===== src/rtl/rgmii_tx_speed_switch_ctrl.sv =====
// Link-speed switch sequencer for the RGMII TX clock generator: drains the MAC, resets the generator, and waits for it to settle.
// Optional drain timeout is enabled by defining RGMII_SPEED_SW_TIMEOUT_EN.
module rgmii_tx_speed_switch_ctrl #(
    parameter logic [1:0] init_setting_p  = 2'b00,
    parameter int         rst_cycles_p    = 16,
    parameter int         settle_cycles_p = 32,
    parameter int         drain_timeout_p = 4096
) (
    input  logic       clk250_i,
    input  logic       clk250_rst_i,
    input  logic       speed_v_i,
    input  logic [1:0] speed_i,
    output logic       speed_ready_o,
    input  logic       tx_idle_i,
    output logic       tx_hold_o,
    output logic       gen_rst_o,
    output logic [1:0] clk_setting_o,
    output logic       done_o,
    output logic       err_o,
    output logic       timeout_o
);

    localparam int max_rs_c  = (rst_cycles_p > settle_cycles_p) ? rst_cycles_p : settle_cycles_p;
    localparam int cnt_max_c = (max_rs_c > drain_timeout_p) ? max_rs_c : drain_timeout_p;
    localparam int cnt_w_c   = $clog2(cnt_max_c + 1);

    localparam logic [cnt_w_c-1:0] rst_load_c    = cnt_w_c'(rst_cycles_p - 1);
    localparam logic [cnt_w_c-1:0] settle_load_c = cnt_w_c'(settle_cycles_p - 1);
    localparam logic [cnt_w_c-1:0] drain_load_c  = cnt_w_c'(drain_timeout_p - 1);

    typedef enum logic [1:0] {
        IDLE   = 2'd0,
        DRAIN  = 2'd1,
        RESET  = 2'd2,
        SETTLE = 2'd3
    } state_t;

    state_t             state_reg;
    logic [cnt_w_c-1:0] cnt_reg;
    logic [1:0]         pend_reg;
    logic               load_reg;   // counter not yet loaded since the async reset
    logic               por_reg;    // current sequence is the power-on one: no done pulse
    logic               drain_timeout;

`ifdef RGMII_SPEED_SW_TIMEOUT_EN
    assign drain_timeout = (state_reg == DRAIN) && (cnt_reg == '0) && !tx_idle_i;

    always_ff @(posedge clk250_i or posedge clk250_rst_i) begin
        if (clk250_rst_i) begin
            timeout_o <= 1'b0;
        end else if (drain_timeout) begin
            timeout_o <= 1'b1;
        end
    end
`else
    assign drain_timeout = 1'b0;
    assign timeout_o     = 1'b0;
`endif

    always_ff @(posedge clk250_i or posedge clk250_rst_i) begin
        if (clk250_rst_i) begin
            state_reg     <= RESET;
            cnt_reg       <= '0;
            pend_reg      <= init_setting_p;
            load_reg      <= 1'b1;
            por_reg       <= 1'b1;
            clk_setting_o <= init_setting_p;
            gen_rst_o     <= 1'b1;
            tx_hold_o     <= 1'b1;
            speed_ready_o <= 1'b0;
            done_o        <= 1'b0;
            err_o         <= 1'b0;
        end else begin
            done_o <= 1'b0;
            case (state_reg)
                IDLE: begin
                    if (speed_v_i && speed_ready_o) begin
                        if (speed_i == 2'b11) begin
                            err_o  <= 1'b1;
                            done_o <= 1'b1;
                        end else if (speed_i == clk_setting_o) begin
                            done_o <= 1'b1;
                        end else begin
                            pend_reg      <= speed_i;
                            state_reg     <= DRAIN;
                            tx_hold_o     <= 1'b1;
                            speed_ready_o <= 1'b0;
                            cnt_reg       <= drain_load_c;
                        end
                    end
                end
                DRAIN: begin
                    // Setting is applied on the same edge the generator enters reset.
                    if (tx_idle_i || drain_timeout) begin
                        state_reg     <= RESET;
                        gen_rst_o     <= 1'b1;
                        clk_setting_o <= pend_reg;
                        cnt_reg       <= rst_load_c;
                    end else if (cnt_reg != '0) begin
                        cnt_reg <= cnt_reg - 1'b1;
                    end
                end
                RESET: begin
                    if (load_reg) begin
                        load_reg <= 1'b0;
                        cnt_reg  <= rst_load_c;
                    end else if (cnt_reg == '0) begin
                        state_reg <= SETTLE;
                        gen_rst_o <= 1'b0;
                        cnt_reg   <= settle_load_c;
                    end else begin
                        cnt_reg <= cnt_reg - 1'b1;
                    end
                end
                SETTLE: begin
                    if (cnt_reg == '0) begin
                        state_reg     <= IDLE;
                        tx_hold_o     <= 1'b0;
                        speed_ready_o <= 1'b1;
                        done_o        <= !por_reg;
                        por_reg       <= 1'b0;
                    end else begin
                        cnt_reg <= cnt_reg - 1'b1;
                    end
                end
                default: state_reg <= RESET;
            endcase
        end
    end

endmodule


===== config.mk =====
export PLATFORM = ihp-sg13g2
export DESIGN_NAME = rgmii_tx_speed_switch_ctrl
export DESIGN_NICKNAME = d
export VERILOG_FILES = /design/src/rtl/rgmii_tx_speed_switch_ctrl.sv
export SDC_FILE = /design/constraint.sdc
export NUM_CORES = 1
export LEC_CHECK = 0
export BUFFER_PORTS_ARGS = -buffer_cell sg13g2_buf_2
export CAP_MARGIN = 10
export CORE_UTILIZATION = 45
export CTS_BUF_LIST = sg13g2_buf_4 sg13g2_buf_8
export CTS_CLUSTER_DIAMETER = 40
export DETAILED_ROUTE_END_ITERATION = 10
export GPL_ROUTABILITY_DRIVEN = 0
export GPL_TIMING_DRIVEN = 0
export PLACE_DENSITY_LB_ADDON = 0.2
export SLEW_MARGIN = 0
export SYNTH_ARGS = -nofsm -noshare
export SYNTH_HDL_FRONTEND = slang
export SYNTH_SLANG_ARGS = --single-unit

===== constraint.sdc =====
create_clock -name clk250_i -period 1.2 [get_ports clk250_i]
set_input_delay 0.18 -clock clk250_i [delete_from_list [all_inputs] [get_ports clk250_i]]
set_output_delay 0.18 -clock clk250_i [all_outputs]
set_load 0.05 [all_outputs]

==> results.rst, run 1 <==
.. list-table::
   :header-rows: 1

   * - Metric
     - Value
   * - Dominant cells by area after synthesis
     - dfrbpq_1, a22oi_1, nand2_1, inv_1, o21ai_1
   * - Nature of the critical path endpoint
     - register
   * - CTS Root Buffer Type
     - buf_4
   * - Num ports
     - 14
   * - FF+latch count, synth
     - 26
   * - Setup slack after layout
     - -0.00434 ns
   * - Dpl cell area
     - 2740 sq um
   * - Outcome
     - complete, but fails checks
   * - Failing checks
     - negative setup slack
   * - Wire length of the first global-routing pass
     - about 8.0 mm
   * - Total global routing overflow
     - 0
   * - H-tree Lvls
     - 2
   * - Insertion delay of the later-clocked pin in the worst-skew pair
     - around 0.2 ns
   * - Standby leakage power
     - approximately 160 nW
   * - Class of the most critical setup path
     - reg -> reg
   * - Flip-flop count of the largest register, all copies and words added
     - 13
   * - Worst Hold Margin
     - 0.200 ns
   * - Cell taking the most area after synthesis
     - dfrbpq_1
   * - Setup-violating endpoint count in the final report
     - 2
   * - Hold Fails Final Rpt
     - 0
   * - Clk pin slew, worst setup/hold paths
     - about 0.05 ns
   * - Maximum VDD drop
     - approximately 3.2 mV
   * - Wire per inst
     - about 24 um
   * - Largest net degree at the start of global routing
     - 9
   * - Number of input and output port buffers inserted
     - 12
   * - Flip-flop cell with the highest count after synthesis
     - dfrbpq_1
   * - Clock tree from TritonCTS
     - done
   * - Final ANT Viol Nets
     - 0
   * - Initial standard-cell utilization of the core
     - 0.478
   * - Critical path fanouts, max
     - 4
   * - Part of the Yosys area used for sequential elements
     - 0.493
   * - Number of antenna violations at the first check in global routing
     - 0
   * - Share of the synthesized area in the top cell type
     - 0.493
   * - RSZ-0062 raised after global routing
     - yes
   * - Max-fanout violation count
     - 0
   * - Post-layout instance area
     - 3020 sq um
   * - Post-DR vias/cell
     - roughly 6.4
   * - Critical path required time
     - around 1.3 ns
   * - Worst clock skew
     - 0.00708 ns
   * - Total Die Area
     - approximately 12000 sq um
   * - Worst-case headroom to the max-slew limit
     - 0.888
   * - Count of inserted tapcells
     - 0
   * - Net count after synthesis
     - between 150 and 200
   * - Average footprint of a synthesized cell
     - 15.7 sq um
   * - Max-slew violations
     - 0
   * - Crit path arrival time
     - ~1.3 ns
   * - Synth-to-layout area growth
     - 17.0%
   * - Gate Count Post-Synth
     - between 150 and 200
   * - Power per standard cell area
     - about 520 nW/um^2
   * - Number of distinct library cell variants in the gate-level netlist after synthesis
     - 29
   * - Worst Tran Pin Value
     - ~0.28 ns
   * - Number of buffers between clock root and the deepest sink
     - 2
   * - Layout cell share with drive strength beyond 1
     - 0.184
   * - Most frequent cell after synthesis
     - dfrbpq_1
   * - DR vias
     - around 1300
   * - Max-cap check violation count
     - 0
   * - Vertical die dimension
     - around 110 um
   * - Fraction of the cycle the final worst path needs
     - 1.00
   * - Min cycle time layout
     - 1.20 ns
   * - Logic depth of the worst register-to-register path
     - 7
   * - Std-Cell Rows
     - 19
   * - Final wirelength
     - ~5 mm
   * - Half-perimeter wire length after placement
     - about 3.5 mm
   * - DRC errors left
     - 0
   * - Achievable frequency
     - 0.830 GHz
   * - Type of origin of the critical path
     - register
   * - Cell area after synthesis
     - between 2000 and 3000 sq um
   * - DRT iter0 DRCs
     - ~120
   * - GR Util All Layers
     - 0.0587
   * - Commonest cells in the synthesized netlist
     - dfrbpq_1, inv_1, nand2_1, a22oi_1, o21ai_1
   * - First-pass DRT Iterations
     - 4
   * - Count of filler cells inserted in the layout
     - about 310
   * - Post-cts hold buffer count
     - 0
   * - Hold path cells
     - 2
   * - Type of the worst min-delay path
     - in -> reg
   * - DIE WIDTH
     - between 100 and 150 um
   * - Count of yosys warnings during synthesis
     - 1
   * - Via count of the first global-routing pass
     - 1281
   * - Area of the core
     - about 5400 sq um
   * - CTS Buf Count
     - 5
   * - Diode count
     - 0
   * - Clock sink total
     - 26
   * - Final-stage net count
     - 213
==> logic make-up (layout without fill, tap and decap cells) <==
group | Yosys count | count (layout) | share of synthesized area
multiplexers | 4 | 4 | 0.0281
flip-flops | 26 | 26 | 0.493
AO/OA/AOI/OAI | 41 | 41 | 0.168
XOR/XNOR | 1 | 1 | 0.00561
AND/OR/NAND/NOR | 68 | 68 | 0.247
other | 1 | 1 | 0.00281
buffers and inverters | 24 | 66 | 0.0561
==> worst max-delay path, cell delays in order, from the launching register on <==
cell,delay [ns]
dfrbpq_2,0.20
nor4_2,0.17
nand3_1,0.11
buf_4,0.10
o21ai_1,0.16
buf_2,0.14
a22oi_1,0.07
a221oi_1,0.11
==> final timing paths <==
kind / startpoint / endpoint / slack (ns)
hold / removal: speed_i[0] / pend_reg[0] / 0.20
hold reg to reg: cnt_reg[12] / cnt_reg[12] / 0.27
setup / recovery: cnt_reg[7] / cnt_reg[4] / -0.004
setup reg to reg: cnt_reg[7] / cnt_reg[4] / -0.004
min in group asynchronous: clk250_rst_i / cnt_reg[8] / 0.35
max in group asynchronous: clk250_rst_i / cnt_reg[0] / 0.28
==> placed cells by master (no fill, tap or decap), types with 2 or more instances in the layout <==
cell type and instances:
o21ai_1 11, buf_2 14, nand2_2 3, nor2_1 8, dfrbpq_1 19, inv_1 21, a21o_1 7, nor4_2 2
buf_1 21, dfrbpq_2 7, buf_4 8, a22oi_1 11, and2_1 3, nand2b_1 4, a21oi_1 8, and4_1 3
nand3b_1 2, nand2_1 14, or4_1 2, mux2_1 4, nor3_1 5, nor2b_1 4, or2_1 3, a221oi_1 3
nand3_1 9, or3_1 2
==> final cells by class <==
type	count	area (sq um)	area share
inverters	20	111	0.0366
multi-input cells	114	1190	0.394
flip-flops and latches	26	1290	0.425
clock inverters	2	10.9	0.00360
plain buffers	3	29.0	0.00960
tie cells	1	7.26	0.00240
repair buffers	36	318	0.105
clock buffers	5	72.6	0.0240
==> power by group <==
group / switching [mW] / internal (mW) / total, mW
clock network: 0.193 / 0.159 / 0.353
registers: 0 / 1.15 / 1.15
logic: 0.0418 / 0.0316 / 0.0735
total: 0.235 / 1.34 / 1.58
==> metrics by stage <==
step / total power, mW / utilization / cells / TNS, ns / worst slack [ns]
after floorplan: 1.21 / - / 165 / -0.0936 / -0.0312
after global placement: 1.23 / 0.498 / 177 / -2.49 / -0.270
after global routing: 1.63 / 0.559 / 207 / -0.703 / -0.112
after detailed placement: 1.24 / 0.507 / 183 / -3.59 / -0.358
final: 1.58 / 0.559 / 207 / -0.00446 / -0.00434
after CTS: 1.58 / 0.545 / 199 / -0.00302 / -0.00302
==> routing by layer <==
layer | vias up | wire (um) | track usage
Metal1 | 683 | - | -
Metal2 | 593 | 2610 | 0.156
Metal3 | 41 | 2040 | 0.0877
Metal4 | 0 | 237 | 0
Metal5 | - | 0 | 0
==> timing repair <==
action | in CTS | in global routing
endpoints found under the setup margin | 17 | 16
cloned | 0 | 0
pin swaps | 6 | 9
setup buffers | 10 | 8
gates resized for setup | 12 | 4
Note: power is estimated with default switching activity, not from simulation.
==> run 2: changes to the inputs <==
CORE_MARGIN = 20   (was unset)
GPL_ROUTABILITY_DRIVEN = unset   (was 0)
SKIP_CTS_REPAIR_TIMING = 1   (was unset)
==> results.rst, run 2 (synthesis results as in run 1) <==
.. list-table::
   :header-rows: 1

   * - Metric
     - Value
   * - Outcome
     - complete, but fails checks
   * - Failing checks
     - negative setup slack
   * - Total Die Area
     - 13400 sq um (+9.2%)
   * - Initial standard-cell utilization of the core
     - 0.478 (unchanged)
   * - Multi-input logic area
     - 1190 sq um (unchanged)
   * - Critical path required time
     - 1.25 ns (about the same)
   * - Utilization after layout
     - 0.566 (+0.00704)
   * - Fraction of the cycle the final worst path needs
     - 1.08 (+0.0762)
   * - Highest-count cells in the layout ignoring fill and taps
     - buf_1, inv_1, dfrbpq_1, nand2_1, buf_2
   * - Wire per inst
     - 22.3 um (-5.4%)
   * - Number of buffers between clock root and the deepest sink
     - 2 (unchanged)
   * - Count of filler cells inserted in the layout
     - 295 (-4.2%)
   * - DR vias
     - 1354 (+2.8%)
   * - Logic depth of the worst register-to-register path
     - 7 (unchanged)
   * - DIE WIDTH
     - 116 um (+4.5%)
   * - Routability congestion estimate from global placement
     - 0.496
   * - Flip-flop count of the largest register, all copies and words added
     - 13 (unchanged)
   * - Max-slew violations
     - 0 (unchanged)
   * - Wire length of the first global-routing pass
     - 7.46 mm (-6.3%)
   * - Min cycle time layout
     - 1.30 ns (+0.0915 ns)
   * - Achievable frequency
     - 0.772 GHz (-7.1%)
   * - Layout cell share with drive strength beyond 1
     - 0.164 (-0.0200)
   * - Setup slack of the worst register-to-register path
     - -0.1 ns (-0.09 ns)
   * - H-tree Lvls
     - 2 (unchanged)
   * - Type of the worst min-delay path
     - in -> reg
   * - Post-layout instance area
     - 3060 sq um (+1.3%)
   * - Final-stage net count
     - 219 (+2.8%)
   * - Commonest non-fill, non-tap cell in the layout
     - buf_1
   * - Total global routing overflow
     - 0 (unchanged)
   * - Startpoint of the most critical setup path
     - cnt_reg[7]
   * - Class of the most critical setup path
     - reg -> reg
   * - Largest net degree at the start of global routing
     - 9 (unchanged)
   * - Maximum VDD drop
     - 3.94 mV (+23%)
   * - Hold Fails Final Rpt
     - 0 (unchanged)
   * - Max-cap check violation count
     - 0 (unchanged)
   * - Count of inserted tapcells
     - 0 (unchanged)
   * - DRT iter0 DRCs
     - 106 (-11%)
   * - Placement Setup Slack
     - -0.323 ns (+0.0347 ns)
   * - Critical path fanouts, max
     - 7 (+3)
   * - CTS Buf Count
     - 5 (unchanged)
   * - Number of input and output port buffers inserted
     - 12 (unchanged)
   * - Worst-case headroom to the max-slew limit
     - 0.886 (-0.00213)
   * - GR Util All Layers
     - 0.0485 (-0.0102)
   * - Standby leakage power
     - 164 nW (-0.30%)
   * - DRC errors left
     - 0 (unchanged)
   * - Crit path arrival time
     - 1.34 ns (+0.08 ns)
   * - Std-Cell Rows
     - 19 (unchanged)
   * - Final wirelength
     - 4.78 mm (-2.2%)
   * - Synth-to-layout area growth
     - 18.5%
   * - Worst setup path end
     - cnt_reg[4]
   * - Nature of the critical path endpoint
     - register
   * - Vertical die dimension
     - 116 um (+4.5%)
   * - Area of the core
     - 5410 sq um (unchanged)
   * - Post-DR vias/cell
     - 6.33 (-0.55%)
   * - Diode count
     - 0 (unchanged)
   * - Setup-violating endpoint count in the final report
     - 8 (+6)
   * - Half-perimeter wire length after placement
     - 3.39 mm (-4.4%)
   * - Launch point of the worst hold path
     - speed_i[0]
   * - Number of antenna violations at the first check in global routing
     - 0 (unchanged)
   * - Sum of routed wire segments on Metal2
     - 2.50 mm (-4.4%)
   * - Type of origin of the critical path
     - register
   * - Worst clock skew
     - 0.00726 ns (+0.000179 ns)
   * - Reg-to-reg endpoint
     - cnt_reg[4]
   * - Area taken by flip-flops and latches
     - 1280 sq um (-0.28%)
   * - Insertion delay of the later-clocked pin in the worst-skew pair
     - 0.20 ns (about the same)
   * - Beginning of the worst register-to-register path
     - cnt_reg[7]
   * - Clock tree from TritonCTS
     - done
   * - Clk pin slew, worst setup/hold paths
     - 0.05 ns (about the same)
   * - First-pass DRT Iterations
     - 4 (unchanged)
   * - Clock sink total
     - 26 (unchanged)
   * - Metal4 WL
     - 228 um (-3.8%)
   * - Power per standard cell area
     - 514 nW/um^2 (-1.4%)
   * - Num ports
     - 14 (unchanged)
   * - Setup slack after layout
     - -0.0958 ns (-0.0915 ns)
   * - Metal3 WL
     - 2.05 mm (+0.64%)
   * - Max-fanout violation count
     - 0 (unchanged)
   * - Dpl cell area
     - 2740 sq um (unchanged)
   * - CTS Root Buffer Type
     - buf_4
   * - Final ANT Viol Nets
     - 0 (unchanged)
   * - Via count of the first global-routing pass
     - 1272 (-0.70%)
   * - RSZ-0062 raised after global routing
     - yes
   * - Worst Tran Pin Value
     - 0.286 ns (+0.00534 ns)
==> run 2: worst min-delay path by stage <==
| stage | to | slack, ns | cells after the start |
|---|---|---|---|
| after floorplan | cnt_reg[12] | 0.25 | 2 |
| after global placement | cnt_reg[12] | 0.25 | 2 |
| after detailed placement | cnt_reg[12] | 0.27 | 2 |
| after CTS | err_o | 0.18 | 3 |
| after global routing | err_o | 0.19 | 3 |
| final | err_o | 0.19 | 3 |
==> run 2: layer usage <==
| metal | GRT usage | part of all wire |
|---|---|---|
| Metal5 | 0 | 0 |
| Metal3 | 0.0769 | 0.43 |
| Metal2 | 0.123 | 0.52 |
| Metal4 | 0 | 0.048 |
==> run 2: critical path, cell delays in order (launching register included) <==
cell and delay, ns:
dfrbpq_1 0.21, nor4_2 0.22, nand3_1 0.13, buf_4 0.10, o21ai_1 0.08, buf_2 0.12, nand2_2 0.11, a221oi_1 0.17
==> run 2: report_power, final <==
part / switching, mW / internal, mW
Sequential: 0 / 1.15
Combinational: 0.0413 / 0.0324
Clock: 0.187 / 0.162
Total: 0.229 / 1.34
==> run 2: area by class of cell <==
type,instances,share of cell area
Inverter,20,0.0361
Clock inverter,3,0.00533
Multi-Input combinational cell,114,0.389
Timing Repair Buffer,42,0.116
Tie cell,1,0.00237
Sequential cell,26,0.419
Buffer,3,0.00948
Clock buffer,5,0.0237
==> run 2: through the flow <==
step	cells	TNS, ns	total power [mW]	hold WS (ns)
after floorplan	165	-0.0936	1.21	0.246
after global placement	177	-2.48	1.23	0.254
after detailed placement	183	-3.32	1.24	0.266
after CTS	191	-3.49	1.58	0.184
after global routing	214	-1.50	1.62	0.186
final	214	-0.500	1.57	0.189
